[config.mk]
export PLATFORM = asap7
export DESIGN_NAME = comp_scan_ctrl
export DESIGN_NICKNAME = d
export VERILOG_FILES = /design/src/rtl/comp_scan_ctrl_pkg.sv /design/src/rtl/comp_scan_ctrl_strip_seek.sv /design/src/rtl/comp_scan_ctrl.sv
export SDC_FILE = /design/constraint.sdc
export NUM_CORES = 1
export LEC_CHECK = 0
export BUFFER_PORTS_ARGS = -buffer_cell BUFx2_ASAP7_75t_R
export CAP_MARGIN = 20
export CORE_MARGIN = 1
export CORE_UTILIZATION = 45
export CORNER = WC
export CTS_CLUSTER_DIAMETER = 15
export DETAILED_ROUTE_END_ITERATION = 10
export GPL_ROUTABILITY_DRIVEN = 0
export PLACE_DENSITY_LB_ADDON = 0.05
export SETUP_SLACK_MARGIN = 5.0
export SYNTH_ARGS = -nofsm -noshare
export SYNTH_HDL_FRONTEND = slang
export SYNTH_HIERARCHICAL = 1
export SYNTH_MINIMUM_KEEP_SIZE = 0
export SYNTH_SLANG_ARGS = --single-unit
export TNS_END_PERCENT = 30
[constraint.sdc]
# times in ps, capacitances in fF
create_clock -name clk -period 1071 [get_ports clk]
set_input_delay 107.1 -clock clk [delete_from_list [all_inputs] [get_ports clk]]
set_output_delay 107.1 -clock clk [all_outputs]
set_load 1 [all_outputs]
[src/rtl/comp_scan_ctrl_pkg.sv]
`default_nettype none
// ============================================================================
//  Module      : comp_scan_ctrl_pkg
//  Description : Shared types and constants for the comparator scan
//                sequencer: FSM state encoding, strip geometry, default
//                settle/timeout lengths and counter widths.
//  Revision    : 1.0  initial release
// ============================================================================
package comp_scan_ctrl_pkg;

    // Strip geometry
    localparam int NSTRIPS = 32;
    localparam int STRIP_W = 5;

    // Default timing parameters
    localparam int DEF_SETTLE_CYCLES  = 16;
    localparam int DEF_TIMEOUT_CYCLES = 1023;

    // Counter widths sized for the allowed parameter ranges
    // (settle 1..255, timeout 1..1023)
    localparam int SETTLE_W = 8;
    localparam int WAIT_W   = 10;
    localparam int NPULSE_W = 16;

    // Scan FSM states
    typedef enum logic [2:0] {
        ST_IDLE    = 3'd0,
        ST_SEEK    = 3'd1,
        ST_SETTLE  = 3'd2,
        ST_FIRE    = 3'd3,
        ST_WAIT_LO = 3'd4,
        ST_WAIT_HI = 3'd5,
        ST_SAMPLE  = 3'd6,
        ST_DONE    = 3'd7
    } state_t;

endpackage : comp_scan_ctrl_pkg
`default_nettype wire

[src/rtl/comp_scan_ctrl_strip_seek.sv]
`default_nettype none
// ============================================================================
//  Module      : strip_seek
//  Description : Combinational finder for the lowest set bit of a strip mask
//                at or above a starting index.
//  Ports       : i_mask   - strip enable mask
//                i_from   - lowest index allowed in the search
//                o_idx    - index of the lowest qualifying set bit (0 if none)
//                o_found  - a qualifying set bit exists
//  Revision    : 1.0  initial release
// ============================================================================
module strip_seek
    import comp_scan_ctrl_pkg::*;
(
    input  logic [NSTRIPS-1:0] i_mask,
    input  logic [STRIP_W-1:0] i_from,
    output logic [STRIP_W-1:0] o_idx,
    output logic               o_found
);

    // Walk from the top down so the last hit written is the lowest index.
    always_comb begin
        o_idx   = '0;
        o_found = 1'b0;
        for (int i = NSTRIPS - 1; i >= 0; i--) begin
            if (i_mask[i] && (i >= int'(i_from))) begin
                o_found = 1'b1;
                o_idx   = STRIP_W'(i);
            end
        end
    end

endmodule : strip_seek
`default_nettype wire

[src/rtl/comp_scan_ctrl.sv]
`default_nettype none
// ============================================================================
//  Module      : comp_scan_ctrl
//  Description : Autonomous scan sequencer for the comparator test stand.
//                Visits each enabled half-strip in ascending order, drives
//                the one-hot expected pattern, fires the pulser npulses times
//                and counts halfstrip words that differ from the expectation.
//  Ports       : clk, reset           - clock, synchronous active-high reset
//                start, abort         - scan launch / terminate strobes
//                npulses, strip_mask  - scan configuration, latched at start
//                pulser_ready         - pulser idle indication
//                halfstrips           - captured comparator word
//                fire_pulse           - single-cycle pulser trigger
//                halfstrips_expect    - one-hot of current strip while busy
//                cur_strip            - strip currently scanned
//                busy, done           - scan status
//                timeout_err          - sticky pulser handshake timeout
//                err_cnt              - saturating mismatch count
//                err_strip_mask       - strips with at least one mismatch
//  Revision    : 1.0  initial release
// ============================================================================
module comp_scan_ctrl
    import comp_scan_ctrl_pkg::*;
#(
    parameter int SETTLE_CYCLES  = DEF_SETTLE_CYCLES,
    parameter int TIMEOUT_CYCLES = DEF_TIMEOUT_CYCLES
) (
    input  logic                clk,
    input  logic                reset,
    input  logic                start,
    input  logic                abort,
    input  logic [15:0]         npulses,
    input  logic [NSTRIPS-1:0]  strip_mask,
    input  logic                pulser_ready,
    input  logic [NSTRIPS-1:0]  halfstrips,
    output logic                fire_pulse,
    output logic [NSTRIPS-1:0]  halfstrips_expect,
    output logic [STRIP_W-1:0]  cur_strip,
    output logic                busy,
    output logic                done,
    output logic                timeout_err,
    output logic [31:0]         err_cnt,
    output logic [NSTRIPS-1:0]  err_strip_mask
);

    localparam logic [SETTLE_W-1:0] C_SETTLE_LAST = SETTLE_W'(SETTLE_CYCLES - 1);
    localparam logic [WAIT_W-1:0]   C_WAIT_LAST   = WAIT_W'(TIMEOUT_CYCLES - 1);
    localparam logic [STRIP_W-1:0]  C_LAST_STRIP  = STRIP_W'(NSTRIPS - 1);

    // ------------------------------------------------------------------
    // State and datapath registers
    // ------------------------------------------------------------------
    state_t                r_state_q,      w_state_d;
    logic [STRIP_W-1:0]    r_cur_strip_q,  w_cur_strip_d;
    logic [NPULSE_W-1:0]   r_npulses_q,    w_npulses_d;
    logic [NSTRIPS-1:0]    r_mask_q,       w_mask_d;
    logic [NPULSE_W-1:0]   r_pulse_cnt_q,  w_pulse_cnt_d;
    logic [SETTLE_W-1:0]   r_settle_cnt_q, w_settle_cnt_d;
    logic [WAIT_W-1:0]     r_wait_cnt_q,   w_wait_cnt_d;
    logic                  r_done_q,       w_done_d;
    logic                  r_timeout_q,    w_timeout_d;
    logic [31:0]           r_err_cnt_q,    w_err_cnt_d;
    logic [NSTRIPS-1:0]    r_err_mask_q,   w_err_mask_d;

    logic                  w_fire;
    logic                  w_busy;
    logic [NSTRIPS-1:0]    w_expect;
    logic [NPULSE_W-1:0]   w_pulse_inc;
    logic [STRIP_W-1:0]    w_seek_idx;
    logic                  w_seek_found;

    // ------------------------------------------------------------------
    // Next enabled strip at or above the current one
    // ------------------------------------------------------------------
    strip_seek u_strip_seek (
        .i_mask  (r_mask_q),
        .i_from  (r_cur_strip_q),
        .o_idx   (w_seek_idx),
        .o_found (w_seek_found)
    );

    assign w_busy      = (r_state_q != ST_IDLE);
    assign w_expect    = w_busy ? (NSTRIPS'(1) << r_cur_strip_q) : '0;
    // The pulse count never reaches npulses before leaving the strip, so
    // this increment cannot wrap.
    assign w_pulse_inc = r_pulse_cnt_q + NPULSE_W'(1);

    // ------------------------------------------------------------------
    // Next-state and datapath logic
    // ------------------------------------------------------------------
    always_comb begin
        w_state_d      = r_state_q;
        w_cur_strip_d  = r_cur_strip_q;
        w_npulses_d    = r_npulses_q;
        w_mask_d       = r_mask_q;
        w_pulse_cnt_d  = r_pulse_cnt_q;
        w_settle_cnt_d = r_settle_cnt_q;
        // Wait counter restarts on every state entry; only staying in a
        // handshake state advances it.
        w_wait_cnt_d   = '0;
        w_done_d       = r_done_q;
        w_timeout_d    = r_timeout_q;
        w_err_cnt_d    = r_err_cnt_q;
        w_err_mask_d   = r_err_mask_q;
        w_fire         = 1'b0;

        case (r_state_q)
            ST_IDLE: begin
                if (start && !abort) begin
                    w_npulses_d   = npulses;
                    w_mask_d      = strip_mask;
                    w_err_cnt_d   = '0;
                    w_err_mask_d  = '0;
                    w_timeout_d   = 1'b0;
                    w_done_d      = 1'b0;
                    w_cur_strip_d = '0;
                    w_state_d     = ST_SEEK;
                end
            end

            ST_SEEK: begin
                if (!w_seek_found || (r_npulses_q == '0)) begin
                    w_state_d = ST_DONE;
                end else begin
                    w_cur_strip_d  = w_seek_idx;
                    w_settle_cnt_d = '0;
                    w_state_d      = ST_SETTLE;
                end
            end

            ST_SETTLE: begin
                if (r_settle_cnt_q == C_SETTLE_LAST) begin
                    w_pulse_cnt_d = '0;
                    w_state_d     = ST_FIRE;
                end else begin
                    w_settle_cnt_d = r_settle_cnt_q + SETTLE_W'(1);
                end
            end

            ST_FIRE: begin
                if (pulser_ready) begin
                    w_fire    = 1'b1;
                    w_state_d = ST_WAIT_LO;
                end else if (r_wait_cnt_q == C_WAIT_LAST) begin
                    w_timeout_d = 1'b1;
                    w_state_d   = ST_DONE;
                end else begin
                    w_wait_cnt_d = r_wait_cnt_q + WAIT_W'(1);
                end
            end

            ST_WAIT_LO: begin
                if (!pulser_ready) begin
                    w_state_d = ST_WAIT_HI;
                end else if (r_wait_cnt_q == C_WAIT_LAST) begin
                    w_timeout_d = 1'b1;
                    w_state_d   = ST_DONE;
                end else begin
                    w_wait_cnt_d = r_wait_cnt_q + WAIT_W'(1);
                end
            end

            ST_WAIT_HI: begin
                if (pulser_ready) begin
                    w_state_d = ST_SAMPLE;
                end else if (r_wait_cnt_q == C_WAIT_LAST) begin
                    w_timeout_d = 1'b1;
                    w_state_d   = ST_DONE;
                end else begin
                    w_wait_cnt_d = r_wait_cnt_q + WAIT_W'(1);
                end
            end

            ST_SAMPLE: begin
                if (halfstrips != w_expect) begin
                    if (r_err_cnt_q != '1) begin
                        w_err_cnt_d = r_err_cnt_q + 32'd1;
                    end
                    w_err_mask_d[r_cur_strip_q] = 1'b1;
                end
                w_pulse_cnt_d = w_pulse_inc;
                if (w_pulse_inc < r_npulses_q) begin
                    w_state_d = ST_FIRE;
                end else if (r_cur_strip_q == C_LAST_STRIP) begin
                    w_state_d = ST_DONE;
                end else begin
                    w_cur_strip_d = r_cur_strip_q + STRIP_W'(1);
                    w_state_d     = ST_SEEK;
                end
            end

            ST_DONE: begin
                w_done_d  = 1'b1;
                w_state_d = ST_IDLE;
            end

            default: begin
                w_state_d = ST_IDLE;
            end
        endcase

        // Abort wins over everything else: drop straight to IDLE and keep
        // the results gathered so far intact.
        if (abort && w_busy) begin
            w_state_d      = ST_IDLE;
            w_cur_strip_d  = r_cur_strip_q;
            w_npulses_d    = r_npulses_q;
            w_mask_d       = r_mask_q;
            w_pulse_cnt_d  = r_pulse_cnt_q;
            w_settle_cnt_d = r_settle_cnt_q;
            w_wait_cnt_d   = '0;
            w_done_d       = r_done_q;
            w_timeout_d    = r_timeout_q;
            w_err_cnt_d    = r_err_cnt_q;
            w_err_mask_d   = r_err_mask_q;
            w_fire         = 1'b0;
        end
    end

    // ------------------------------------------------------------------
    // Registers
    // ------------------------------------------------------------------
    always_ff @(posedge clk) begin
        if (reset) begin
            r_state_q      <= ST_IDLE;
            r_cur_strip_q  <= '0;
            r_npulses_q    <= '0;
            r_mask_q       <= '0;
            r_pulse_cnt_q  <= '0;
            r_settle_cnt_q <= '0;
            r_wait_cnt_q   <= '0;
            r_done_q       <= 1'b0;
            r_timeout_q    <= 1'b0;
            r_err_cnt_q    <= '0;
            r_err_mask_q   <= '0;
        end else begin
            r_state_q      <= w_state_d;
            r_cur_strip_q  <= w_cur_strip_d;
            r_npulses_q    <= w_npulses_d;
            r_mask_q       <= w_mask_d;
            r_pulse_cnt_q  <= w_pulse_cnt_d;
            r_settle_cnt_q <= w_settle_cnt_d;
            r_wait_cnt_q   <= w_wait_cnt_d;
            r_done_q       <= w_done_d;
            r_timeout_q    <= w_timeout_d;
            r_err_cnt_q    <= w_err_cnt_d;
            r_err_mask_q   <= w_err_mask_d;
        end
    end

    // ------------------------------------------------------------------
    // Outputs
    // ------------------------------------------------------------------
    // The trigger is combinational from FIRE so it tracks pulser_ready in
    // the same cycle; reset masks it so no pulse escapes on a reset edge.
    assign fire_pulse        = w_fire && !reset;
    assign halfstrips_expect = w_expect;
    assign cur_strip         = r_cur_strip_q;
    assign busy              = w_busy;
    assign done              = r_done_q;
    assign timeout_err       = r_timeout_q;
    assign err_cnt           = r_err_cnt_q;
    assign err_strip_mask    = r_err_mask_q;

endmodule : comp_scan_ctrl
`default_nettype wire

# [Word level (Yosys, flattened, before mapping)]
# Index checks and enable logic that the tools add are counted.
[totals] wordCells=240 out_inout_bits=105 register_bits=156 in_bits=85
[classes] reduce_logical=59 addsub=5 n_mux=106 order_cmp=34 n_eq_ne=22 n_shift=1 n_bitwise=2
[op_table] cell="5-bit two-way mux" count=36
[op_table] cell="32-bit two-way mux" count=5
[op_table] cell="32-bit one-hot mux with 2 select lines" count=2
[op_table] cell="5-bit >= comparator (first input constant)" count=15
[op_table] cell="4-bit by 5-bit >= comparator with 1-bit output (first input constant)" count=8
[op_table] cell="1-bit two-way mux" count=40
[op_table] cell="1-bit logical AND" count=35
[op_table] cell="32-bit by 1-bit adder with 32-bit output (second input constant)" count=1
[op_table] cell="32-bit != test" count=1
[op_table] cell="32-bit != test (second input constant)" count=1
[op_table] cell="32-bit bitwise OR" count=1
[op_table] cell="16-bit one-hot mux with 2 select lines" count=1
[op_table] cell="1-bit by 5-bit << shifter with 32-bit output (first input constant)" count=1
[op_table] cell="10-bit two-way mux" count=3
[op_table] cell="3-bit two-way mux" count=9
[op_table] cell="3-bit one-hot mux with 8 select lines" count=1
[op_table] cell="3-bit by 5-bit >= comparator with 1-bit output (first input constant)" count=4
[op_table] cell="2-bit != test (second input constant)" count=10
[op_table] cell="10-bit one-hot mux with 2 select lines" count=1
[op_table] cell="16-bit by 1-bit adder with 16-bit output (second input constant)" count=1
[op_table] cell="16-bit logical NOT" count=1
[op_table] cell="16-bit < comparator" count=1
[op_table] cell="16-bit two-way mux" count=1
[op_table] cell="8-bit two-way mux" count=2
[op_table] cell="other kinds (30)" count=48

# [Depth between registers and ports, before layout]
# Gate-level depths: netlist of the first run.
[logic_depth] depth_word=37 ltp_mapped=20 depth_no_buf=17

# [Cells and area by module]
# The synthesis of the first run kept the hierarchy.
[by_module_without_submodules] module="comp_scan_ctrl" instances=1 seq_area_each_um2=45.490 area_each_um2=140.158 cells_per_inst=1181
[by_module_without_submodules] module="strip_seek" instances=1 seq_area_each_um2=0.000 area_each_um2=13.836 cells_per_inst=159

# [Worst setup path after synthesis of the first run]
# No wires, ideal clock.
[synth_timing] path_kind="register to register" startpoint="reg r_cur_strip_q[2] (netlist: cur_strip[2])" endpoint="reg r_settle_cnt_q[0]" t_required_ps=1062.5 setup_time_ps=8.5 t_arrival_ps=817.8 slack_ps=244.7 period_less_slack_ps=826.3 stages_incl_launch_ff=20 n_path_buf=3 cell_sequence="DFFHQNx1 -> BUFx2 -> INVx1 -> BUFx6f -> OAI21x1 -> AO21x1 -> NAND2x1 -> OA21x2 -> AND3x1 -> AND3x1 -> AND2x2 -> INVx1 -> OR3x1 -> INVx1 -> OA21x2 -> AOI221x1 -> NAND2x1 -> NAND2x1 -> OA211x2 -> BUFx2"
[synth_via] elab_chain_len=37 elab_cells_between_ends=97 cone_classes="order compare (31); eq/ne (1); mux (31); reduce/logical (34)"
[synth_rtl] element="start: declaration" line="comp_scan_ctrl.sv:54" rtl="logic [STRIP_W-1:0] r_cur_strip_q, w_cur_strip_d;"
[synth_rtl] element="start signal: assignment" line="comp_scan_ctrl.sv:238" rtl="r_cur_strip_q <= w_cur_strip_d;"
[synth_rtl] element="5-bit >= comparator" line="comp_scan_ctrl_strip_seek.sv:26" rtl="if (i_mask[i] && (i >= int'(i_from))) begin"
[synth_rtl] element="1-bit logical AND" line="comp_scan_ctrl_strip_seek.sv:26"
[synth_rtl] element="1-bit two-way mux (30 in series)" line="comp_scan_ctrl_strip_seek.sv:26"
[synth_rtl] element="1-bit two-way mux (*)" line="comp_scan_ctrl_strip_seek.sv:26"
[synth_rtl] element="via w_seek_found" line="comp_scan_ctrl.sv:70" rtl="logic w_seek_found;"
[synth_rtl] element="1-bit logical NOT (*)" line="comp_scan_ctrl.sv:122" rtl="if (!w_seek_found || (r_npulses_q == '0)) begin"
[synth_rtl] element="1-bit logical OR (*)" line="comp_scan_ctrl.sv:122"
[synth_rtl] element="2-bit != test (no line) (*)"
[synth_rtl] element="4-bit AND reduction (no line) (*)"
[synth_rtl] element="end signal: assignment" line="comp_scan_ctrl.sv:242" rtl="r_settle_cnt_q <= w_settle_cnt_d;"
[synth_rtl] element="end: declaration" line="comp_scan_ctrl.sv:58" rtl="logic [SETTLE_W-1:0] r_settle_cnt_q, w_settle_cnt_d;"
# Mark *: on every way through the listed nets, which the timed path passes. The rest lies on a longest branch.
# A chain may end at the register's enable or synchronous reset.

# [Worst setup path after layout of the first run]
[layout_timing] startpoint="reg r_cur_strip_q[3] (netlist: cur_strip[3])" endpoint="reg r_settle_cnt_q[4]"
# The elaborated chain is that of the path after synthesis.

==> key figures, run 1 <==
Status
  • Status: finished clean

Detailed routing
  • Number of remaining DRC errors: 0
  • Starting DRC count in detailed routing: 346
  • ANT nets after route: 0
  • Total Wirelength: 3580 µm
  • Drt via density: 7.50
  • Router iterations before antenna repair: 4
  • DR vias: 11736
  • DR WL/cell: 2.29 µm

STA
  • Crit share post-route: 86.7%
  • Worst setup margin: 142 ps
  • Skew final: 11.0 ps
  • Post-layout min period: 929 ps
  • Fmax: 1080 MHz
  • Final max-slew violation count: 0
  • Relative slew slack: 19.4%
  • RSZ-0062 raised after global routing: false
  • Final Hold Viols: 0
  • Worst-Margin Slew: 258 ps
  • # setup viols final: 0
  • Sum Neg Setup Slack: 0 ps

Synthesis
  • Total nets after synthesis: 1425
  • Synth Cell Area: 154 µm²
  • Warnings from Yosys: 33
  • Cell variety after synth: 40
  • Flops & latches, synth: 156
  • Largest family of logic cells by synthesized area: simple AND/OR/NAND/NOR gates
  • Post-synthesis simple-gate area fraction: 28.7%
  • Share of the synthesized area in the top cell type: 29.5%
  • Area contributors post-synth: DFFHQNx1 (30%), BUFx2 (6.4%), OR3x1 (6.4%)
  • Compound-Gate Fraction of Synth Area: 25.3%
  • Mapped Avg Cell Area: 0.115 µm²
  • Post-synthesis adder-cell area fraction: 0.256%
  • Gate Count Post-Synth: 1340
  • XOR/XNOR Fraction of Synth Area: 3.23%
  • Register area share after synthesis: 29.5%
  • Area leader, netlist: DFFHQNx1

Clock tree
  • CTS-repair resized insts: 0
  • Num CTS Buffers: 17
  • Clock-pin transition on the worst setup and hold timing paths: 26 ps
  • CTS tree: built
  • Clock root buffer: BUFx4
  • Clk buf depth: 2
  • Postcts setup bufs: 0
  • Hold-fix buffers at CTS: 0
  • Skew-Pair Late Insertion Delay: 130 ps
  • CTS Sinks: 156
  • Number of H-tree levels: 4

Worst setup path
  • Flop2flop setup slack: 142 ps
  • Crit path DAT: 1042 ps
  • Crit path cell chain: INVx1, NOR2x1, OA211x2, NOR2x1, AND2x2, INVx1, OR3x1, OR3x1, INVx1, OA21x2, AOI221x1, NAND2x1, OR4x1, OA21x2, NOR2x1
  • Startpoint Class: flip-flop
  • CP Max Fanout: 21
  • Worst r2r src: cur_strip[3]$_SDFFE_PP0P_
  • Critical Path Start: cur_strip[3]$_SDFFE_PP0P_
  • CP Capture Type: flip-flop
  • Critical R2R Capture: r_settle_cnt_q[4]$_SDFFE_PP0P_
  • Data required, critical path: 1184 ps
  • Buffers and inverters on the worst path: 3
  • Delay-heaviest family, CP: simple AND/OR/NAND/NOR gates
  • R2r worst-path depth: 15
  • Worst path slowest cell: INVx1
  • Slowest stage delay, CP: 139 ps
  • CP Capture Point: r_settle_cnt_q[4]$_SDFFE_PP0P_
  • Critical Path Stages: 15
  • CP Class: flip-flop to flip-flop

Layout
  • Antenna cells: 0
  • Area Overhead vs Synth: 8.80%
  • Share of cells above drive strength 1: 38.6%
  • Filler cells: 1922
  • Fin nets: 1501

Floorplan
  • Die ar.: 420 µm²
  • FP Rows: 68
  • IO Pins: 190
  • Die X: 20.5 µm
  • Initial core utilization: 45.4%
  • Die Span Y: 20.5 µm
  • Core area: 339 µm²

Global route
  • GRT Util Overall: 10.2%
  • Pin count of the biggest net entering global routing: 46
  • Grt total ovfl: 0
  • Global-route wire length before repair: 5530 µm
  • Vias in the first global route: 10736

Place
  • IO buf count: 189
  • HPWL after DPL: 2660 µm
  • Dpl ws: 160 ps

Power and ir drop
  • Lkg Pwr: 2200 nW
  • VDD IR max: 987 µV
  • Pwr per Cell Area: 2480 nW/µm²

Flow run
  • Max-Cap Viols: 0

Min path
  • Worst Hold Class: input pin to flip-flop
worst min-delay path by stage:
stage	slack, ps	to	from	cells past startpoint
after floorplan	75	err_strip_mask[2]$_SDFFE_PP0P_	err_strip_mask[2]$_SDFFE_PP0P_	1
after global placement	77	err_strip_mask[2]$_SDFFE_PP0P_	err_strip_mask[2]$_SDFFE_PP0P_	1
after detailed placement	78	err_strip_mask[2]$_SDFFE_PP0P_	err_strip_mask[2]$_SDFFE_PP0P_	1
after CTS	20	r_npulses_q[1]$_SDFFE_PP0P_	npulses[1]	2
after global routing	14	r_npulses_q[1]$_SDFFE_PP0P_	npulses[1]	2
final	26	r_npulses_q[1]$_SDFFE_PP0P_	npulses[1]	2
layout make-up:
type,count,area [µm²],area share [%]
timing repair buffer,201,14.7,8.80
sequential,156,45.5,27.2
clock buffer,25,5.26,3.14
clock inverter,6,0.496,0.296
multi-input combinational,834,88.5,52.8
tap,136,3.97,2.37
inverter,206,9.04,5.40
registers in the layout (all words and copies together), names as in the netlist, 3 cells and up:
| register | count |
|---|---|
| err_cnt | 32 |
| err_strip_mask | 32 |
| r_mask_q | 32 |
| r_npulses_q | 16 |
| r_pulse_cnt_q | 16 |
| r_wait_cnt_q | 10 |
| r_settle_cnt_q | 8 |
| cur_strip | 5 |
| r_state_q | 3 |
kinds of logic after synthesis:
family / Yosys count
adders and majority gates: 3
and+or+nand+nor: 479
AOI/OAI and AO/OA: 321
xor gates and xnor gates: 31
buffers and inverters: 350
DFF: 156
cell usage in the layout (no fill, tap or decap), types with 7 or more instances in the layout:
cell	count
NOR2x1	62
AOI21x1	36
XOR2x2	13
AO32x1	14
OA31x2	9
OAI22x1	18
OR4x1	32
OA211x2	67
AO33x2	14
DFFHQNx1	156
OAI21x1	22
INVx1	205
XNOR2x2	18
AND4x1	15
OA21x2	57
OR3x1	112
AO21x1	50
AND5x1	8
AOI211x1	7
AND3x1	47
OR5x1	17
BUFx2	201
NAND2x1	49
AND2x2	46
OR2x2	79
BUFx10	17
cells in the mapped netlist (all sizes together):
cell    number
OA33         3
AOI221       5
AND2        47
OA31         9
AO32        14
XOR2        13
DFFHQN     156
NAND2       49
OAI21       22
OA21        57
NAND3        5
INV        206
AO22         3
AND4        15
AO221        5
OR3        112
OR2         79
OAI22       18
AO31         6
OR5         17
AO222        1
XNOR2       18
BUF        144
OA211       67
OA22         1
AO33        14
MAJ          3
NOR3         6
AND3        47
AOI22        3
AND5         8
AOI211       7
AO21        50
OR4         32
NOR2        62
AOI21       36
routing by layer:
metal  routed length (µm)  global-route usage (%)
M2                   1520                    24.9
M5                    150                    2.89
M4                    285                    2.99
M6                      0                       0
M7                      0                       0
M3                   1620                    19.3
where the power goes:
| part | total, mW | internal, mW | switching [mW] |
|---|---|---|---|
| clock network | 0.137 | 0.0827 | 0.0543 |
| logic | 0.124 | 0.0595 | 0.0629 |
| registers | 0.154 | 0.148 | 0.00542 |
worst reg2reg max path: cells and delay by family, from the launching register on:
| family | cells | stage delay [ps] |
|---|---|---|
| AO/OA/AOI/OAI | 4 | 233 |
| AND/OR/NAND/NOR | 8 | 397 |
| buffers and inverters | 3 | 166 |
| flip-flops | 1 | 119 |
per-stage QoR:
step,hold slack [ps],power (mW),instance area (µm²),instances,util (%)
after floorplan,74.6,0.273,154,1340,-
after global placement,77.1,0.283,162,1533,47.7
after detailed placement,77.8,0.283,162,1533,47.7
after CTS,19.9,0.417,168,1564,49.4
after global routing,14.3,0.428,168,1564,49.4
final,25.8,0.415,168,1564,49.4
Power figures use the tool's default switching activity.
==> inputs of run 2 (changes only) <==
==> constraint.sdc (replaced) <==
# times in ps, capacitances in fF
create_clock -name clk -period 1071 [get_ports clk]
set_input_delay 0 -clock clk [delete_from_list [all_inputs] [get_ports clk]]
set_output_delay 0 -clock clk [all_outputs]
set_load 1 [all_outputs]
==> key figures, run 2 (synthesized netlist as in run 1, its figures left out) <==
Status
  • Status: finished clean (unchanged)

Global route
  • Global-route wire length before repair: 5710 µm (was 5530 µm)
  • Pin count of the biggest net entering global routing: 59 (was 46)
  • GRT Util Overall: 10.6% (was 10.2%)
  • Grt total ovfl: 0 (unchanged)
  • Vias in the first global route: 11659 (was 10736)

Clock tree
  • Number of H-tree levels: 4 (unchanged)
  • Skew-Pair Late Insertion Delay: 128 ps (was 130 ps)
  • CTS tree: built (unchanged)
  • Clk buf depth: 2 (unchanged)
  • Num CTS Buffers: 17 (unchanged)
  • Clock root buffer: BUFx4 (unchanged)
  • CTS Sinks: 156 (unchanged)
  • Clock-pin transition on the worst setup and hold timing paths: 25 ps (was 26 ps)

Detailed routing
  • Number of remaining DRC errors: 0 (unchanged)
  • Router iterations before antenna repair: 4 (unchanged)
  • ANT nets after route: 0 (unchanged)
  • DR vias: 12648 (was 11736)
  • Drt via density: 7.16 (was 7.50)
  • Total Wirelength: 3680 µm (was 3580 µm)
  • DR WL/cell: 2.08 µm (was 2.29 µm)
  • Starting DRC count in detailed routing: 286 (was 346)

STA
  • Post-layout min period: 926 ps (was 929 ps)
  • Relative slew slack: 17.0% (was 19.4%)
  • Crit share post-route: 86.5% (was 86.7%)
  • Sum Neg Setup Slack: 0 ps (unchanged)
  • RSZ-0062 raised after global routing: false (unchanged)
  • Final Hold Viols: 0 (unchanged)
  • Fmax: 1080 MHz (about the same)
  • Skew final: 8.42 ps (was 11.0 ps)
  • Final max-slew violation count: 0 (unchanged)
  • Worst-Margin Slew: 266 ps (was 258 ps)
  • # setup viols final: 0 (unchanged)

Power and ir drop
  • Power Total: 426 µW (was 415 µW)
  • Sequential Power Share: 36.1% (was 37.1%)
  • Combinational power share: 32.2% (was 29.9%)
  • VDD IR max: 1190 µV (was 987 µV)
  • Sw Ratio: 29.4% (was 29.6%)
  • Clock power share: 31.6% (was 33.1%)
  • Pwr per Cell Area: 2340 nW/µm² (was 2480 nW/µm²)
  • Pint: 298 µW (was 290 µW)
  • Net switching power: 125 µW (was 123 µW)
  • Lkg Pwr: 2430 nW (was 2200 nW)

Layout
  • Commonest non-fill, non-tap cell in the layout: BUFx2 (was INVx1)
  • Cell Count, Final, Fillers Out: 1766 (was 1564)
  • Most frequent cells in the layout: BUFx2 (402), INVx1 (205), DFFHQNx1 (156) (was INVx1 (205), BUFx2 (201), DFFHQNx1 (156))
  • Share of cells above drive strength 1: 46.2% (was 38.6%)
  • Area Overhead vs Synth: 18.3% (was 8.80%)
  • Fin nets: 1703 (was 1501)
  • Antenna cells: 0 (unchanged)

Worst setup path
  • Data required, critical path: 1184 ps (about the same)
  • Crit path DAT: 1039 ps (was 1042 ps)
  • CP Class: flip-flop to flip-flop (unchanged)
  • Startpoint Class: flip-flop (unchanged)
  • CP Max Fanout: 18 (was 21)
  • CP Capture Type: flip-flop (unchanged)

Place
  • HPWL after DPL: 2600 µm (was 2660 µm)
  • IO buf count: 189 (unchanged)
  • Placed instance count: 1533 (unchanged)

Floorplan
  • Initial core utilization: 45.4% (unchanged)
  • Die ar.: 420 µm² (unchanged)
  • IO Pins: 190 (unchanged)
  • Die X: 20.5 µm (unchanged)
  • FP Rows: 68 (unchanged)
  • Die Span Y: 20.5 µm (unchanged)
  • Core area: 339 µm² (unchanged)

Flow run
  • Max-Cap Viols: 0 (unchanged)

Min path
  • Worst Hold Class: input pin to flip-flop (unchanged)
[run 2: cell count changes in the layout (fill, tap and decap cells not counted), sizes merged]
cell  previous run  this run
BUF            226       428
[run 2: timing repair]
| action | 4_1_cts | 5_1_grt |
|---|---|---|
| gates resized for setup | 0 | 0 |
| hold buffers | 201 | 1 |
| setup buffers | 0 | 0 |
| hold endpoints to repair | 82 | 1 |
[run 2: power by group through the flow]
stage | Clock, mW | Combinational, mW | Sequential (mW)
2_1_floorplan | 0 | 0.117 | 0.156
3_3_place_gp | 0 | 0.124 | 0.158
3_5_place_dp | 0 | 0.124 | 0.158
4_1_cts | 0.136 | 0.137 | 0.154
5_1_grt | 0.141 | 0.145 | 0.154
6_report | 0.135 | 0.137 | 0.154
[run 2: area by class of cell]
type                            count  area [µm²]
Clock buffer                       25        5.16
Clock inverter                      6       0.496
Fill cell                        1901         157
Inverter                          206        9.04
Multi-Input combinational cell    834        88.5
Sequential cell                   156        45.5
Tap cell                          136        3.97
Timing Repair Buffer              403        29.4
[run 2: path summary, 6_finish.rpt]
kind / start / endpoint / slack [ps] / depth (start not counted)
worst max-delay path: cur_strip[0]$_SDFFE_PP0P_ / r_settle_cnt_q[4]$_SDFFE_PP0P_ / 145 / 17
worst min-delay path: pulser_ready / r_state_q[0]$_SDFFE_PP0P_ / 9 / 6
worst min register to register: err_strip_mask[30]$_SDFFE_PP0P_ / err_strip_mask[30]$_SDFFE_PP0P_ / 79 / 1
worst max register to register: cur_strip[0]$_SDFFE_PP0P_ / r_settle_cnt_q[4]$_SDFFE_PP0P_ / 145 / 17
[run 2: through the flow]
step / instance area (µm²) / setup WS, ps / util [%] / hold WS, ps
3_3_place_gp: 162 / 176 / 47.7 / 55.7
3_5_place_dp: 162 / 165 / 47.7 / 56.0
4_1_cts: 182 / 151 / 53.7 / 0.814
2_1_floorplan: 154 / 245 / - / 16.9
6_report: 182 / 145 / 53.7 / 8.63
5_1_grt: 182 / 103 / 53.7 / 1.74
[run 2: per-layer routing]
metal | global-route usage, % | routed length, µm
M2 | 24.8 | 1500
M5 | 2.69 | 154
M6 | 0 | 0
M7 | 0 | 0
M4 | 3.00 | 287
M3 | 20.9 | 1740
[run 2: worst max-delay path, stage by stage, from the launching register on]
cell and delay, ps:
DFFHQNx1 124, INVx1 136, NAND2x1 57, AO21x1 49
NAND2x1 22, OA21x2 37, AND3x1 43, AND3x1 46
AND2x2 36, INVx1 12, OR3x1 45, INVx1 14
OA21x2 40, AOI221x1 68, NAND2x1 84, OR4x1 45
OA21x2 33, NOR2x1 14
